## src/rtl/simple_cpu_sequencer.sv

```systemverilog
// Fetch/decode/execute sequencer for the simple 8-bit CPU; drives the program ROM address.
// Optional carry flag output: define SIMPLE_CPU_CARRY_FLAG_EN.
module simple_cpu_sequencer #(
    parameter int unsigned DATA_WIDTH = 8,
    parameter int unsigned ADDR_WIDTH = 6
) (
    input  logic                  clk,
    input  logic                  rst,
    input  logic                  run,
    output logic [ADDR_WIDTH-1:0] address,
    input  logic [DATA_WIDTH-1:0] instruction,
    output logic [ADDR_WIDTH-1:0] pc,
    output logic [DATA_WIDTH-1:0] ac,
    output logic [1:0]            opcode,
    output logic [3:0]            state,
`ifdef SIMPLE_CPU_CARRY_FLAG_EN
    output logic                  carry,
`endif
    output logic                  instr_done
);

    typedef enum logic [3:0] {
        FETCH1 = 4'd0,
        FETCH2 = 4'd1,
        FETCH3 = 4'd2,
        ADD1   = 4'd3,
        ADD2   = 4'd4,
        AND1   = 4'd5,
        AND2   = 4'd6,
        JMP1   = 4'd7,
        INC1   = 4'd8
    } state_t;

    state_t                state_q;
    logic [ADDR_WIDTH-1:0] pc_q;
    logic [ADDR_WIDTH-1:0] ar_q;
    logic [DATA_WIDTH-1:0] dr_q;
    logic [DATA_WIDTH-1:0] ac_q;
    logic [1:0]            ir_q;
`ifdef SIMPLE_CPU_CARRY_FLAG_EN
    logic                  carry_q;
`endif

    // Sequencer FSM and datapath registers; reset aborts any instruction in flight.
    always_ff @(posedge clk) begin
        if (rst) begin
            state_q <= FETCH1;
            pc_q    <= '0;
            ar_q    <= '0;
            dr_q    <= '0;
            ac_q    <= '0;
            ir_q    <= '0;
`ifdef SIMPLE_CPU_CARRY_FLAG_EN
            carry_q <= 1'b0;
`endif
        end else begin
            case (state_q)
                FETCH1: begin
                    if (run) begin
                        ar_q    <= pc_q;
                        state_q <= FETCH2;
                    end
                end
                FETCH2: begin
                    dr_q    <= instruction;
                    pc_q    <= pc_q + ADDR_WIDTH'(1);
                    state_q <= FETCH3;
                end
                FETCH3: begin
                    ir_q <= dr_q[DATA_WIDTH-1 -: 2];
                    ar_q <= dr_q[ADDR_WIDTH-1:0];
                    case (dr_q[DATA_WIDTH-1 -: 2])
                        2'b00:   state_q <= ADD1;
                        2'b01:   state_q <= AND1;
                        2'b10:   state_q <= JMP1;
                        default: state_q <= INC1;
                    endcase
                end
                ADD1: begin
                    dr_q    <= instruction;
                    state_q <= ADD2;
                end
                ADD2: begin
`ifdef SIMPLE_CPU_CARRY_FLAG_EN
                    {carry_q, ac_q} <= {1'b0, ac_q} + {1'b0, dr_q};
`else
                    ac_q <= ac_q + dr_q;
`endif
                    state_q <= FETCH1;
                end
                AND1: begin
                    dr_q    <= instruction;
                    state_q <= AND2;
                end
                AND2: begin
                    ac_q    <= ac_q & dr_q;
                    state_q <= FETCH1;
                end
                JMP1: begin
                    pc_q    <= dr_q[ADDR_WIDTH-1:0];
                    state_q <= FETCH1;
                end
                INC1: begin
`ifdef SIMPLE_CPU_CARRY_FLAG_EN
                    carry_q <= (ac_q == '1);
`endif
                    ac_q    <= ac_q + DATA_WIDTH'(1);
                    state_q <= FETCH1;
                end
                default: begin
                    state_q <= FETCH1;
                end
            endcase
        end
    end

    // Completion pulse decoded from the final execute states, masked while reset is asserted.
    always_comb begin
        instr_done = 1'b0;
        if (!rst) begin
            instr_done = (state_q == ADD2) || (state_q == AND2) ||
                         (state_q == JMP1) || (state_q == INC1);
        end
    end

    assign address = ar_q;
    assign pc      = pc_q;
    assign ac      = ac_q;
    assign opcode  = ir_q;
    assign state   = state_q;
`ifdef SIMPLE_CPU_CARRY_FLAG_EN
    assign carry   = carry_q;
`endif

endmodule

```

## config.mk

```make
export PLATFORM = ihp-sg13g2
export DESIGN_NAME = simple_cpu_sequencer
export DESIGN_NICKNAME = d
export VERILOG_FILES = /design/src/rtl/simple_cpu_sequencer.sv
export SDC_FILE = /design/constraint.sdc
export NUM_CORES = 1
export LEC_CHECK = 0
export BUFFER_PORTS_ARGS = -buffer_cell sg13g2_buf_2
export CAP_MARGIN = 10
export CORE_ASPECT_RATIO = 0.7
export CORE_MARGIN = 24
export CORE_UTILIZATION = 30
export DETAILED_ROUTE_END_ITERATION = 8
export GPL_TIMING_DRIVEN = 0
export PLACE_DENSITY = 0.43
export SLEW_MARGIN = 25
export SYNTH_ARGS = -nofsm -noshare
export SYNTH_HDL_FRONTEND = slang
export SYNTH_SLANG_ARGS = --single-unit
```

## constraint.sdc

```tcl
create_clock -name clk -period 2.5 [get_ports clk]
set_clock_uncertainty 0.1 [all_clocks]
set_input_delay 0.25 -clock clk [delete_from_list [all_inputs] [get_ports clk]]
set_output_delay 0.25 -clock clk [all_outputs]
set_load 0.005 [all_outputs]
```

## ihp-sg13g2_excerpts/config.mk

```make
# From ihp-sg13g2/config.mk (excerpt)
# A value set with ?= is a default, which the design's own settings replace.
export DONT_USE_CELLS += \
sg13g2_lgcp_1 \
sg13g2_sighold \
sg13g2_slgcp_1 \
sg13g2_dfrbp_2
export IO_PLACER_V ?= Metal2
export IO_PLACER_H ?= Metal3
export MIN_ROUTING_LAYER    ?= Metal2
export MAX_ROUTING_LAYER    ?= Metal5
```

## ihp-sg13g2_excerpts/tech.lef

```lef
# From ihp-sg13g2/lef/sg13g2_tech.lef (excerpt)
LAYER Metal1
  TYPE ROUTING ;
  DIRECTION HORIZONTAL ;
  PITCH 0.42 ;
  WIDTH 0.16 ;
END Metal1
LAYER Metal2
  TYPE ROUTING ;
  DIRECTION VERTICAL ;
  PITCH 0.48 ;
  WIDTH 0.20 ;
END Metal2
LAYER Metal3
  TYPE ROUTING ;
  DIRECTION HORIZONTAL ;
  PITCH 0.42 ;
  WIDTH 0.20 ;
END Metal3
LAYER Metal4
  TYPE ROUTING ;
  DIRECTION VERTICAL ;
  PITCH 0.48 ;
  WIDTH 0.20 ;
END Metal4
LAYER Metal5
  TYPE ROUTING ;
  DIRECTION HORIZONTAL ;
  PITCH 0.42 ;
  WIDTH 0.20 ;
END Metal5
# From ihp-sg13g2/lef/sg13g2_stdcell.lef (excerpt)
SITE CoreSite
  CLASS CORE ;
  SIZE 0.48 BY 3.78 ;
END CoreSite
```

## ihp-sg13g2_excerpts/setRC.tcl

```tcl
# From ihp-sg13g2/setRC.tcl (excerpt)
# kohm/um and pF/um, for estimates until the routed wires are extracted.
set_layer_rc -layer Metal2 -resistance 2.53519E-03 -capacitance 1.69121E-04
set_layer_rc -layer Metal3 -resistance 1.54329E-03 -capacitance 1.82832E-04
set_layer_rc -layer Metal4 -resistance 6.31424E-04 -capacitance 1.66454E-04
set_layer_rc -layer Metal5 -resistance 6.84051E-04 -capacitance 8.57431E-05
set_wire_rc -signal -resistance 2.07259E-03 -capacitance 1.73072E-04
set_wire_rc -clock -resistance 2.48603E-03 -capacitance 1.44812E-04
```

## ihp-sg13g2_excerpts/cells.lib

```liberty
/* An excerpt, not the whole library; the values are those that the flow read. Cells: for some kinds
   of gate, the type with the most total area after synthesis of the first run. It also covers part
   of the worst setup path after synthesis of the first run. Delay tables are given for some arcs of
   that path, cut to the rows and columns near its slews and loads. Where several tables fit an
   arc's edges, the slowest sets its delay; tables that set no delay on this path are left out.
   Other cells, attributes and tables are omitted. */
/* ihp-sg13g2/lib/sg13g2_stdcell_typ_1p20V_25C.lib */
library (sg13g2_stdcell_typ_1p20V_25C) {
  delay_model : table_lookup;
  capacitive_load_unit (1,pf);
  leakage_power_unit : "1pW";
  time_unit : "1ns";
  voltage_unit : "1V";
  nom_temperature : 25;
  nom_voltage : 1.2;
  operating_conditions (sg13g2_stdcell_typ_1p20V_25C) {
    process : 1;
    temperature : 25;
    voltage : 1.2;
  }
  lu_table_template (TIMING_DELAY_7x7ds1) {
    variable_1 : input_net_transition;
    variable_2 : total_output_net_capacitance;
  }
  cell (sg13g2_a21oi_1) {
    area : 9.072;
    cell_leakage_power : 114.477;
    pin (Y) {
      direction : "output";
      function : "!((A1*A2)+B1)";
      timing () {
        related_pin : "B1";
        timing_sense : negative_unate;
        timing_type : combinational;
        when : "(A1 * !A2)";
        cell_fall (TIMING_DELAY_7x7ds1) {
          index_1 ("0.0186, 0.0966");
          index_2 ("0.001, 0.0234, 0.039");
          values ( \
            "0.0222611, 0.0743531, 0.10908", \
            "0.0440485, 0.120523, 0.158282" \
          );
        }
      }
    }
    pin (A1) {
      direction : "input";
      capacitance : 0.00301392;
    }
    pin (A2) {
      direction : "input";
      capacitance : 0.00304949;
    }
    pin (B1) {
      direction : "input";
      capacitance : 0.00287829;
    }
  }
  cell (sg13g2_and4_2) {
    area : 16.3296;
    pin (X) {
      direction : "output";
      function : "(A*B*C*D)";
      timing () {
        related_pin : "B";
        timing_sense : positive_unate;
        timing_type : combinational;
        cell_rise (TIMING_DELAY_7x7ds1) {
          index_1 ("0.0966, 0.174, 0.3294");
          index_2 ("0.001, 0.0468, 0.078");
          values ( \
            "0.186775, 0.286222, 0.333966", \
            "0.213057, 0.31363, 0.361474", \
            "0.255704, 0.359395, 0.407489" \
          );
        }
      }
    }
    pin (A) {
      direction : "input";
      capacitance : 0.00237367;
    }
    pin (B) {
      direction : "input";
      capacitance : 0.00249258;
    }
    pin (C) {
      direction : "input";
      capacitance : 0.00249039;
    }
    pin (D) {
      direction : "input";
      capacitance : 0.0024971;
    }
  }
  cell (sg13g2_buf_2) {
    area : 9.072;
    pin (X) {
      direction : "output";
      function : "A";
      timing () {
        related_pin : "A";
        timing_sense : positive_unate;
        timing_type : combinational;
        cell_rise (TIMING_DELAY_7x7ds1) {
          index_1 ("0.0966, 0.174, 0.3294");
          index_2 ("0.001, 0.0468");
          values ( \
            "0.0935084, 0.164723", \
            "0.117733, 0.190429", \
            "0.152792, 0.229717" \
          );
        }
      }
    }
    pin (A) {
      direction : "input";
      capacitance : 0.00261926;
    }
  }
  cell (sg13g2_dfrbpq_1) {
    area : 48.9888;
    cell_leakage_power : 510.516;
    pin (Q) {
      direction : "output";
      function : "IQ";
      timing () {
        related_pin : "CLK";
        timing_sense : non_unate;
        timing_type : rising_edge;
        cell_fall (TIMING_DELAY_7x7ds1) {
          index_1 ("0.0186, 0.0966");
          index_2 ("0.0234, 0.039");
          values ( \
            "0.209118, 0.243731", \
            "0.246853, 0.281603" \
          );
        }
      }
    }
    pin (CLK) {
      direction : "input";
      capacitance : 0.00276968;
    }
    pin (D) {
      direction : "input";
      capacitance : 0.00141962;
    }
    pin (RESET_B) {
      direction : "input";
      capacitance : 0.00508666;
    }
    ff (IQ,IQN) {
      clear : "RESET_B'";
      clocked_on : "CLK";
      next_state : "D";
    }
  }
  cell (sg13g2_nand2_1) {
    area : 7.2576;
    cell_leakage_power : 81.2456;
    pin (Y) {
      direction : "output";
      function : "!(A*B)";
    }
    pin (A) {
      direction : "input";
      capacitance : 0.00288593;
    }
    pin (B) {
      direction : "input";
      capacitance : 0.00297812;
    }
  }
  cell (sg13g2_nor2_1) {
    area : 7.2576;
    cell_leakage_power : 82.9235;
    pin (Y) {
      direction : "output";
      function : "!(A+B)";
    }
    pin (A) {
      direction : "input";
      capacitance : 0.00304068;
    }
    pin (B) {
      direction : "input";
      capacitance : 0.00291906;
    }
  }
  cell (sg13g2_o21ai_1) {
    area : 9.072;
    cell_leakage_power : 126.64;
    pin (Y) {
      direction : "output";
      function : "!((A1+A2)*B1)";
      timing () {
        related_pin : "A1";
        timing_sense : negative_unate;
        timing_type : combinational;
        cell_rise (TIMING_DELAY_7x7ds1) {
          index_1 ("0.0186, 0.0966, 0.174");
          index_2 ("0.001, 0.0234");
          values ( \
            "0.0668415, 0.223627", \
            "0.0953483, 0.256032", \
            "0.113884, 0.283765" \
          );
        }
      }
    }
    pin (A1) {
      direction : "input";
      capacitance : 0.00337155;
    }
    pin (A2) {
      direction : "input";
      capacitance : 0.0033406;
    }
    pin (B1) {
      direction : "input";
      capacitance : 0.00320963;
    }
  }
}
```

Word-level counts from Yosys, hierarchy flattened. Cells that the tools add are included.

Memories: 0. Bits of input ports: 11. Bits in latches: 0. Output and inout port bits: 27. Bits in registers: 34. Bits in writable memories: 0. ROM bits: 0.

Eq/ne operators: 11. Muxes and demuxes: 8. Reduce and logical (&&, ||, !) cells: 10. Bitwise operators: 1. Multiply operators: 0. Divide/modulo/power cells: 0. Shifts and indexed selects: 0. $add $sub $neg: 3. Order comparisons: 0.

Operators by type and width (count): case mux 6 bit (2 select lines) (2); case mux 8 bit (3 select lines) (1); case mux 4 bit (5 select lines) (1); == test 4 x 3 -> 1 bit, second input constant (4); case mux 4 bit (3 select lines) (1); adder 8 x 1 -> 8 bit, second input constant (1); adder 8 bit (1); AND 8 bit (1); == test 4 x 2 -> 1 bit, second input constant (2); adder 6 x 1 -> 6 bit, second input constant (1); two-way mux 6 bit (1); == test 4 x 1 -> 1 bit, second input constant (1); == test 4 bit, second input constant (1); zero test 4 bit (1); two-way mux 4 bit (1); nonzero test 2 bit (2); logical OR 1 bit (3); nonzero test 3 bit (1); OR reduction 3 bit (1); == test 2 x 1 -> 1 bit, second input constant (1); == test 2 bit, second input constant (1); zero test 2 bit (1); != test 2 bit, second input constant (1); AND reduction 2 bit (1); two-way mux 1 bit (1).

Longest topological paths before layout. Gate-level depths: netlist of the first run.

Depth after elaboration: 5. Gate-level depth with buffers: 12. Mapped depth without buffers: 10.

Worst setup path after synthesis of the first run. Ideal clock, no wire load.

Path type: register to register. Start point: reg state_q[2], in the netlist state[2]. End point: reg ac_q[6], in the netlist ac[6]. Buffers on the path: 2. Arrival: 1657 ps. Cell stages (with the launch flop): 13. Setup slack: 617 ps. Clock period less this slack: 1883 ps. Cells stage by stage: dfrbpq_1 or2_1 buf_4 o21ai_1 and4_2 nand2_1 a221oi_1 buf_2 and3_2 a21oi_1 a221oi_1 mux2_1 a21oi_1.

Cells in the longest elaborated chain, start to end: 2.

Ends and longest elaborated chain: start, declared (RTL line 34) `state_t state_q;`; start signal, assigned (RTL line 47) `state_q <= FETCH1;`; start signal, assigned (RTL line 61) `state_q <= FETCH2;`; start signal, assigned (RTL line 67) `state_q <= FETCH3;`; == test 4 bit or == test 4 x 3 -> 1 bit (tied branches) (RTL line 57) `case (state_q)`; case mux 8 bit (3 select lines) or nonzero test 3 bit (tied branches); end signal, assigned (RTL line 87) `ac_q <= ac_q + dr_q;`; end signal, assigned (RTL line 96) `ac_q <= ac_q & dr_q;`; end signal, assigned (RTL line 107) `ac_q <= ac_q + DATA_WIDTH'(1);`; end, declared (RTL line 38) `logic [DATA_WIDTH-1:0] ac_q;`.

Several ways; a longest one is shown, not always the timed one. A chain may end at the register's enable or synchronous reset.

Worst setup path in the final report of the first run.
Start point: reg state_q[0], in the netlist state[0]. End point: reg ac_q[6], in the netlist ac[6].

Same word-level chain as after synthesis.

Use of the excerpt's cells after synthesis of the first run.
Cells by type: dfrbpq_1 (count 34, area of all instances 1665.6 sq um); a21oi_1 (count 49, area of all instances 444.5 sq um); o21ai_1 (count 44, area of all instances 399.2 sq um); nand2_1 (count 48, area of all instances 348.4 sq um); nor2_1 (count 48, area of all instances 348.4 sq um); buf_2 (count 3, area of all instances 27.2 sq um); and4_2 (count 1, area of all instances 16.3 sq um); other types (23) (count 141, area of all instances 1387.5 sq um); total (count 368, area of all instances 4637.1 sq um).

Worst setup path after synthesis of the first run, arc by arc. Ideal clock, no wire load.

Path type: register to register. Clock arrival at the launching flip-flop: 0.0000 ns.

Arc by arc: dfrbpq_1 (timing arc CLK -> Q, transitions rise -> fall, input slew 0.0000 ns, fanout 10, output load 0.0290 pF, arc delay 0.2124 ns, arrival at the output 0.2124 ns); or2_1 (timing arc B -> X, transitions fall -> fall, input slew 0.0952 ns, fanout 1, output load 0.0036 pF, arc delay 0.1249 ns, arrival at the output 0.3373 ns); buf_4 (timing arc A -> X, transitions fall -> fall, input slew 0.0310 ns, fanout 5, output load 0.0158 pF, arc delay 0.0786 ns, arrival at the output 0.4159 ns); o21ai_1 (timing arc A1 -> Y, transitions fall -> rise, input slew 0.0275 ns, fanout 3, output load 0.0079 pF, arc delay 0.1188 ns, arrival at the output 0.5347 ns); and4_2 (timing arc B -> X, transitions rise -> rise, input slew 0.1179 ns, fanout 5, output load 0.0155 pF, arc delay 0.2256 ns, arrival at the output 0.7603 ns); nand2_1 (timing arc A -> Y, transitions rise -> fall, input slew 0.0670 ns, fanout 1, output load 0.0030 pF, arc delay 0.0535 ns, arrival at the output 0.8138 ns); a221oi_1 (timing arc B2 -> Y, transitions fall -> rise, input slew 0.0386 ns, fanout 1, output load 0.0027 pF, arc delay 0.1296 ns, arrival at the output 0.9434 ns); buf_2 (timing arc A -> X, transitions rise -> rise, input slew 0.1040 ns, fanout 7, output load 0.0214 pF, arc delay 0.1276 ns, arrival at the output 1.0710 ns); and3_2 (timing arc C -> X, transitions rise -> rise, input slew 0.0571 ns, fanout 4, output load 0.0133 pF, arc delay 0.1638 ns, arrival at the output 1.2348 ns); a21oi_1 (timing arc B1 -> Y, transitions rise -> fall, input slew 0.0546 ns, fanout 1, output load 0.0029 pF, arc delay 0.0378 ns, arrival at the output 1.2726 ns); a221oi_1 (timing arc B1 -> Y, transitions fall -> rise, input slew 0.0445 ns, fanout 1, output load 0.0051 pF, arc delay 0.1412 ns, arrival at the output 1.4138 ns); mux2_1 (timing arc S -> X, transitions rise -> fall, input slew 0.1332 ns, fanout 1, output load 0.0030 pF, arc delay 0.1881 ns, arrival at the output 1.6018 ns); a21oi_1 (timing arc A1 -> Y, transitions fall -> rise, input slew 0.0358 ns, fanout 1, output load 0.0014 pF, arc delay 0.0550 ns, arrival at the output 1.6569 ns).

Arrival: 1.6569 ns. Data required time: 2.2740 ns. Setup slack: 0.6171 ns.

==> results.tsv, run 1 <==
metric	value	unit
Synth Instances	368	
vias in the first global route	2871	
largest family of logic cells by synthesized area	simple AND/OR/NAND/NOR gates	
sw power	0.000310	W
initial antenna violation count	0	
DR vias	2866	
Fmax achieved	436	MHz
vias per cell	5.92	
Mapped Area	4640	µm²
CTS Buf Count	9	
Compound-Gate Fraction of Synth Area	0.233	
fin nets	491	
ranking of synthesized cells by area	dfrbpq_1 36%, a21oi_1 9.6%, o21ai_1 8.6%	
post-DP HPWL	9780	µm
DR DRC count	0	
clock slew at reported path FFs	30	ps
P&R area growth vs syn	22.6	%
XOR/XNOR Fraction of Synth Area	0.00626	
Final Critical Period	2290	ps
clock sink count	34	
H-tree depth	3	
Design Power	0.00144	W
Post-DRT Antenna Nets	0	
# hold bufs at CTS	0	
mux share of post-synthesis cell area	0.0235	
GRT overflow	0	
final core occ	0.390	
Iter 0 DRT Violations	195	
Slew Viols, Final	0	
DR pass1 iterations	4	
die width	197	µm
setup violators final	0	
most common cell in the netlist	a21oi_1	
Peak VDD IR	0.00227	V
largest area contributor in the netlist	dfrbpq_1	
max-fanout violation count	0	
dpl cell area	5390	µm²
post_cts resized	0	
Final Hold Fails	0	
Critical Path Fanout Max	8	
CP delay by family, top	compound AO/OA/AOI/OAI gates	
syn_area_per_cell	12.6	µm²
Hold Path Class	in -> reg	
crit path launch type	flip-flop	
clock share of power	0.306	
share of cells above drive strength 1	0.116	
total global-route track usage	0.0560	
TritonCTS clock tree	built	
Tap Count	0	
post-synthesis simple-gate area fraction	0.314	
maxcap violations	0	
Clock Root Buffer	buf_8	
core area	14600	µm²
cell row count	26	
slew margin rel.	0.860	
switch share	0.215	
fin crit share	0.917	
PD cells	254	nW/µm²
PortBufs	37	
drt wl/cell	25.5	µm
Setup TNS	0	ps
area occupied by multi-input gates	2680	µm²
DIE AREA	29900	µm²
critical path's largest stage delay	260	ps
Tightest Pin Transition	351	ps
fill cell count	997	
Diodes inserted	0	
I/O pins	38	
fin area	5690	µm²
WL Metal4	209	µm
Post-synth top cells	49 x a21oi_1, 48 x nand2_1, 48 x nor2_1, 44 x o21ai_1, 34 x dfrbpq_1	
wl on Metal2	5550	µm
Cell Chain, Critical Path	buf_8, buf_1, nand2b_2, o21ai_1, and4_2, nand2_1, a221oi_1, buf_2, buf_2, a21o_1, a21oi_1, a221oi_1, mux2_1, a21oi_1	
maximum root-to-sink buffer count	2	
final wirelength	12400	µm
Gate power share	0.140	
register area share after synthesis	0.359	
WP data arrival	2240	ps
largest net degree at the start of global routing	9	
Yosys reg bits	34	
critical path endpoint category	flip-flop	
RSZ-0062 raised after global routing	no	
Crit Path Class	reg -> reg	
Flop pwr share	0.554	
worst path bufs/invs	4	
clock latency on the worst-skew pair	170	ps
Slowest cell on crit path	and4_2	
YS warnings	1	
Critical Path RT	2450	ps
Routed Metal3 length	6600	µm
LEAKAGE	570	nW
Storage cell area	1670	µm²
Starting Density	0.318	
number of distinct library cells after synthesis	30	
RD Place Congestion	0.481	
status	finished, final reports clean	
top cell type's share of synthesized area	0.359	
first-pass GRT wire length	18900	µm
Synth Flop Type	dfrbpq_1	
internal power	0.00113	W
Die Span Y	152	µm
-- layer usage --
metal   share of wire  global-route usage
Metal2           0.45               0.117
Metal3           0.53               0.108
Metal4          0.017                   0
Metal5              0                   0
-- tightest hold or removal path, cell delays in order --
cell	delay [ps]
buf_2	60
nand2_1	30
a21oi_1	40
-- sequential cells by signal, summed over array words and instances, names as in the netlist --
name	flops
ac	8
dr_q	8
address	6
pc	6
state	4
opcode	2
-- placed cells by master, fill, tap and decap left out, types with 12 or more instances in the layout --
cell type  Yosys  routed
nor2_1        48      48
inv_1         14      20
nand3_1       12      12
buf_2          3      42
tiehi          1      34
o21ai_1       44      44
nand2_1       48      48
dfrbpq_1      34      34
a22oi_1       13      13
buf_1         20      49
a21oi_1       49      49
-- kinds of logic (layout without fill, tap and decap cells) --
| family | after synthesis | after routing |
|---|---|---|
| multiplexers | 6 | 6 |
| AO/OA/AOI/OAI | 113 | 113 |
| other | 1 | 34 |
| buffers and inverters | 39 | 122 |
| flip-flops | 34 | 34 |
| AND/OR/NAND/NOR | 173 | 173 |
| XOR/XNOR | 2 | 2 |
-- power groups by stage --
stage | registers (W) | clock network (W) | logic [W]
4_1_cts | 0.000801 | 0.000457 | 0.000202
3_3_place_gp | 0.000810 | 0 | 0.000190
5_1_grt | 0.000805 | 0.000482 | 0.000228
3_5_place_dp | 0.000807 | 0 | 0.000201
6_report | 0.000800 | 0.000441 | 0.000203
2_1_floorplan | 0.000803 | 0 | 0.000125
-- final timing paths --
check / startpoint / endpoint / slack, ps / depth (start not counted)
worst max-delay path: state[0] / ac[6] / 210 / 14
worst min register to register: opcode[0] / opcode[0] / 210 / 2
worst min-delay path: instruction[7] / dr_q[7] / 150 / 3
worst max register to register: state[0] / ac[6] / 210 / 14
-- what timing repair did --
item,4_1_cts,5_1_grt
hold endpoints to repair,0,0
setup endpoints to repair,0,2
setup buffers,0,6
-- layout make-up --
class	count	area share
Clock inverter	6	0.00574
Timing Repair Buffer	68	0.0992
Clock buffer	9	0.0373
Tie cell	34	0.0434
Multi-Input combinational cell	294	0.471
Buffer	25	0.0370
Inverter	14	0.0134
Sequential cell	34	0.293
-- metrics by stage --
stage	setup slack [ps]	cells	hold slack, ps
2_1_floorplan	617	401	185
3_3_place_gp	310	438	198
3_5_place_dp	177	463	201
4_1_cts	152	478	130
5_1_grt	30.4	484	137
6_report	208	484	147
Note: power is estimated with default switching activity, not from simulation.
==> run 2, diff against run 1 <==
--- a/config.mk
+++ b/config.mk
@@ -9,10 +9,11 @@
 export CAP_MARGIN = 10
 export CORE_ASPECT_RATIO = 0.7
 export CORE_MARGIN = 24
-export CORE_UTILIZATION = 30
+export CORE_UTILIZATION = 39
+export CTS_BUF_LIST = sg13g2_buf_8 sg13g2_buf_16
 export DETAILED_ROUTE_END_ITERATION = 8
 export GPL_TIMING_DRIVEN = 0
-export PLACE_DENSITY = 0.43
+export PLACE_DENSITY = 0.54
 export SLEW_MARGIN = 25
 export SYNTH_ARGS = -nofsm -noshare
 export SYNTH_HDL_FRONTEND = slang
==> results.tsv, run 2 (same netlist as run 1, synthesis figures left out) <==
metric	value	unit	change
fin area	5640	µm²	-0.83%
I/O pins	38		unchanged
H-tree depth	3		unchanged
P&R area growth vs syn	21.6	%	
DR vias	2830		-1.3%
Starting Density	0.410		+0.0919
Post-DRT Antenna Nets	0		unchanged
crit path launch type	flip-flop		
dpl cell area	5390	µm²	unchanged
status	finished, final reports clean		
drt wl/cell	25.0	µm	-2.2%
maximum root-to-sink buffer count	2		unchanged
Worst R2R End	ac[6]		
CTS Buf Count	9		unchanged
Crit Path Class	reg -> reg		
Routed Metal3 length	6250	µm	-5.2%
maxcap violations	0		unchanged
Die Span Y	139	µm	-8.4%
Final Critical Period	2350	ps	+62.6 ps
Worst Slack Setup Final	146	ps	-62.6 ps
vias per cell	5.92		about the same
Diodes inserted	0		unchanged
RR Startpoint	state[0]		
first-pass GRT wire length	18500	µm	-2.3%
slew margin rel.	0.848		-0.0123
crit path from	state[0]		
post_cts resized	0		unchanged
clock latency on the worst-skew pair	170	ps	about the same
total global-route track usage	0.0657		+0.00966
GRT overflow	0		unchanged
worst-case reg-to-reg path depth	13		-1
vias in the first global route	2944		+2.5%
commonest non-fill, non-tap cells in the layout	49 x a21oi_1, 48 x nor2_1, 48 x nand2_1		
PortBufs	37		unchanged
Tightest Pin Transition	382	ps	+30.7 ps
wl on Metal2	5490	µm	-1.1%
max-fanout violation count	0		unchanged
Tap Count	0		unchanged
Storage cell area	1670	µm²	unchanged
Setup TNS	0	ps	unchanged
Fmax achieved	425	MHz	-2.7%
WP data arrival	2290	ps	+50 ps
Critical Path RT	2440	ps	about the same
# hold bufs at CTS	0		unchanged
setup slack at placement	197	ps	+19.9 ps
worst reg-to-reg setup slack	150	ps	-60 ps
DR pass1 iterations	4		unchanged
initial antenna violation count	0		unchanged
critical path endpoint category	flip-flop		
DR DRC count	0		unchanged
TritonCTS clock tree	built		
setup violators final	0		unchanged
clock slew at reported path FFs	30	ps	about the same
post-DP HPWL	9460	µm	-3.3%
LEAKAGE	370	nW	-35%
final wirelength	11900	µm	-3.4%
core area	11300	µm²	-22%
share of cells above drive strength 1	0.113		-0.00273
CP Capture Point	ac[6]		
WL Metal4	194	µm	-7.2%
Peak VDD IR	0.00382	V	+68%
PD cells	256	nW/µm²	+0.90%
Clock Root Buffer	buf_8		
clock sink count	34		unchanged
RSZ-0062 raised after global routing	no		
Slew Viols, Final	0		unchanged
Critical Path Fanout Max	8		unchanged
area occupied by multi-input gates	2680	µm²	unchanged
Iter 0 DRT Violations	153		-22%
fill cell count	718		-28%
largest net degree at the start of global routing	9		unchanged
cell row count	23		-12%
fin crit share	0.942		+0.0250
fin nets	485		-1.2%
commonest non-fill, non-tap cell in the layout	a21oi_1		
post-CTS setup buffer count	0		unchanged
RD Place Congestion	0.464		-3.5%
Hold Path Class	in -> reg		
die width	178	µm	-9.3%
DIE AREA	24800	µm²	-17%
Final Hold Fails	0		unchanged
## run 2: cell types whose count changed in the layout (fill, tap and decap cells not counted)
cell / change
buf_1: -4
buf_2: -2
## run 2: power breakdown
| group | switching (W) | internal, W |
|---|---|---|
| sequential | 0.0000186 | 0.000781 |
| combinational | 0.000123 | 0.0000805 |
| clock | 0.000170 | 0.000271 |
| total | 0.000312 | 0.00113 |
## run 2: worst max-delay path, stage by stage (launching register included)
cell      delay (ps)
dfrbpq_1         190
buf_8             80
buf_1            130
nand2b_2         170
o21ai_1          160
nand4_1          260
o21ai_1          140
buf_1            100
buf_1            150
and3_2           210
a21oi_1           50
a221oi_1         190
mux2_1           200
a21oi_1           80
## run 2: per-stage QoR
step / hold WS (ps) / utilization / cells / total power [W]
6_report: 151 / 0.499 / 478 / 0.00144
5_1_grt: 129 / 0.499 / 478 / 0.00151
4_1_cts: 141 / 0.499 / 478 / 0.00146
3_5_place_dp: 196 / 0.477 / 463 / 0.00101
3_3_place_gp: 195 / 0.461 / 438 / 0.000998
2_1_floorplan: 185 / - / 401 / 0.000929
## run 2: layout make-up
| cell class | instances | area share |
|---|---|---|
| plain buffers | 25 | 0.0373 |
| flip-flops and latches | 34 | 0.295 |
| clock buffers | 9 | 0.0376 |
| repair buffers | 62 | 0.0917 |
| multi-input cells | 294 | 0.475 |
| inverters | 14 | 0.0135 |
| tie cells | 34 | 0.0438 |
| clock inverters | 6 | 0.00579 |
## run 2: layer usage
metal   share of wire  GRT usage  up-vias
Metal1              -          -     1487
Metal2           0.46      0.138     1306
Metal3           0.52      0.125       37
Metal4          0.016          0        0
Metal5              0          0        -
## run 2: how the worst min path moves through the flow
| stage | start | endpoint | slack (ps) | depth (start not counted) |
|---|---|---|---|---|
| 6_report | instruction[1] | dr_q[1] | 150 | 3 |
| 5_1_grt | instruction[1] | dr_q[1] | 130 | 3 |
| 4_1_cts | instruction[1] | dr_q[1] | 140 | 3 |
| 3_5_place_dp | opcode[0] | opcode[0] | 200 | 2 |
| 3_3_place_gp | opcode[1] | opcode[1] | 200 | 2 |
| 2_1_floorplan | opcode[0] | opcode[0] | 190 | 2 |
==> run 3, diff against run 2 <==
--- a/config.mk
+++ b/config.mk
@@ -7,12 +7,12 @@
 export LEC_CHECK = 0
 export BUFFER_PORTS_ARGS = -buffer_cell sg13g2_buf_2
 export CAP_MARGIN = 10
-export CORE_ASPECT_RATIO = 0.7
 export CORE_MARGIN = 24
 export CORE_UTILIZATION = 39
 export CTS_BUF_LIST = sg13g2_buf_8 sg13g2_buf_16
 export DETAILED_ROUTE_END_ITERATION = 8
 export GPL_TIMING_DRIVEN = 0
+export MAX_ROUTING_LAYER = Metal4
 export PLACE_DENSITY = 0.54
 export SLEW_MARGIN = 25
 export SYNTH_ARGS = -nofsm -noshare
==> results.tsv, run 3 (same netlist as run 1, synthesis figures left out) <==
metric	value	unit	change
status	finished, final reports clean		
fin nets	485		unchanged
Die Span Y	157	µm	+13%
Metal3 GRT Util	0.105		-0.0207
WP data arrival	2180	ps	-110 ps
Gate power share	0.138		-0.003
post_cts resized	0		unchanged
Critical Path RT	2440	ps	about the same
Diodes inserted	0		unchanged
die width	157	µm	-12%
fill cell count	783		+9.1%
clock slew at reported path FFs	30	ps	about the same
first-pass GRT wire length	18200	µm	-1.8%
busiest layer in global routing	Metal2		
post-CTS setup buffer count	0		unchanged
Final Hold Fails	0		unchanged
Critical Path Fanout Max	8		unchanged
DR vias	2828		-0.071%
Final Critical Period	2240	ps	-114 ps
Flop pwr share	0.557		+0.004
# hold bufs at CTS	0		unchanged
max-fanout violation count	0		unchanged
H-tree depth	3		unchanged
total global-route track usage	0.0912		+0.0255
Crit Path Class	reg -> reg		
vias per cell	5.92		about the same
switch share	0.211		-0.00499
fin area	5640	µm²	unchanged
hold slack	150	ps	-1.11 ps
Fmax achieved	446	MHz	+5.1%
GRT overflow	0		unchanged
Iter 0 DRT Violations	191		+25%
Worst Slack Setup Final	260	ps	+114 ps
GR Util Metal2	0.165		+0.0270
Post-DRT Antenna Nets	0		unchanged
fin crit share	0.896		-0.0458
commonest non-fill, non-tap cells in the layout	49 x a21oi_1, 48 x nor2_1, 48 x nand2_1		
I/O pins	38		unchanged
maxcap violations	0		unchanged
cell row count	28		+22%
Tightest Pin Transition	361	ps	-21.5 ps
P&R area growth vs syn	21.6	%	unchanged
Hold Path Class	in -> reg		
critical path endpoint category	flip-flop		
final core occ	0.489		-0.00965
RD Place Congestion	0.569		+23%
Slew Viols, Final	0		unchanged
post-DP HPWL	9020	µm	-4.6%
PortBufs	37		unchanged
crit path launch type	flip-flop		
Worst Hold Launch	instruction[1]		
clock sink count	34		unchanged
RSZ-0062 raised after global routing	no		
commonest non-fill, non-tap cell in the layout	a21oi_1		
crit path from	state[0]		
drt wl/cell	23.9	µm	-4.3%
Clock Root Buffer	buf_8		
DR pass1 iterations	4		unchanged
share of cells above drive strength 1	0.113		unchanged
vias in the first global route	2844		-3.4%
Setup TNS	0	ps	unchanged
maximum root-to-sink buffer count	2		unchanged
TritonCTS clock tree	built		
CTS Buf Count	9		unchanged
internal power	0.00113	W	about the same
largest net degree at the start of global routing	9		unchanged
final wirelength	11400	µm	-4.3%
LEAKAGE	376	nW	+1.6%
clock latency on the worst-skew pair	170	ps	about the same
setup violators final	0		unchanged
Starting Density	0.402		-0.00794
initial antenna violation count	0		unchanged
slew margin rel.	0.856		+0.00856
Metal4 Use GR	0		unchanged
setup slack at placement	284	ps	+86.5 ps
sw power	0.000303	W	-2.9%
PD cells	255	nW/µm²	-0.64%
dpl cell area	5390	µm²	unchanged
core area	11500	µm²	+2.0%
RR Startpoint	state[0]		
clock share of power	0.305		about the same
DIE AREA	24700	µm²	-0.67%
DR DRC count	0		unchanged
Peak VDD IR	0.00624	V	+63%
Tap Count	0		unchanged
run 3: cell counts in the layout (fill, tap and decap cells not counted):
No cell type changed its count.
run 3: final timing paths:
| kind | endpoint | slack, ps | cells past startpoint |
|---|---|---|---|
| max | ac[6] | 260 | 13 |
| min | dr_q[1] | 150 | 3 |
| max reg2reg | ac[6] | 260 | 13 |
| min reg2reg | opcode[1] | 200 | 2 |
run 3: cell type report:
cell class                 count  area (µm²)  area share
tie                           34         247      0.0438
inverter                      14        76.2      0.0135
buffer                        25         210      0.0373
timing repair buffer          62         517      0.0917
multi-input combinational    294        2680       0.475
clock inverter                 6        32.7     0.00579
clock buffer                   9         212      0.0376
sequential                    34        1670       0.295
run 3: critical path, cell delays in order, from the launching register on:
cell      delay, ps
dfrbpq_1        190
buf_8            80
buf_1           130
nand2b_2        170
o21ai_1         260
and2_1          160
o21ai_1          60
a221oi_1        180
buf_2           150
and3_2          180
a21oi_1          50
a221oi_1        160
mux2_1          200
a21oi_1          60
run 3: through the flow:
step | total power (W) | instances
floorplan | 0.000929 | 401
CTS | 0.00145 | 478
global placement | 0.000995 | 438
detailed placement | 0.00100 | 463
finish | 0.00144 | 478
global route | 0.00150 | 478
run 3: per-layer routing:
metal	part of all wire	up-vias	wire, µm
Metal5	0	-	0
Metal4	0.040	0	459
Metal1	-	1491	-
Metal3	0.46	75	5220
Metal2	0.50	1262	5750
run 3: power by group through the flow:
stage | registers, W | clock network, W | logic [W]
floorplan | 0.000803 | 0 | 0.000125
global placement | 0.000809 | 0 | 0.000186
detailed placement | 0.000806 | 0 | 0.000199
CTS | 0.000800 | 0.000450 | 0.000200
global route | 0.000803 | 0.000473 | 0.000225
finish | 0.000799 | 0.000438 | 0.000199
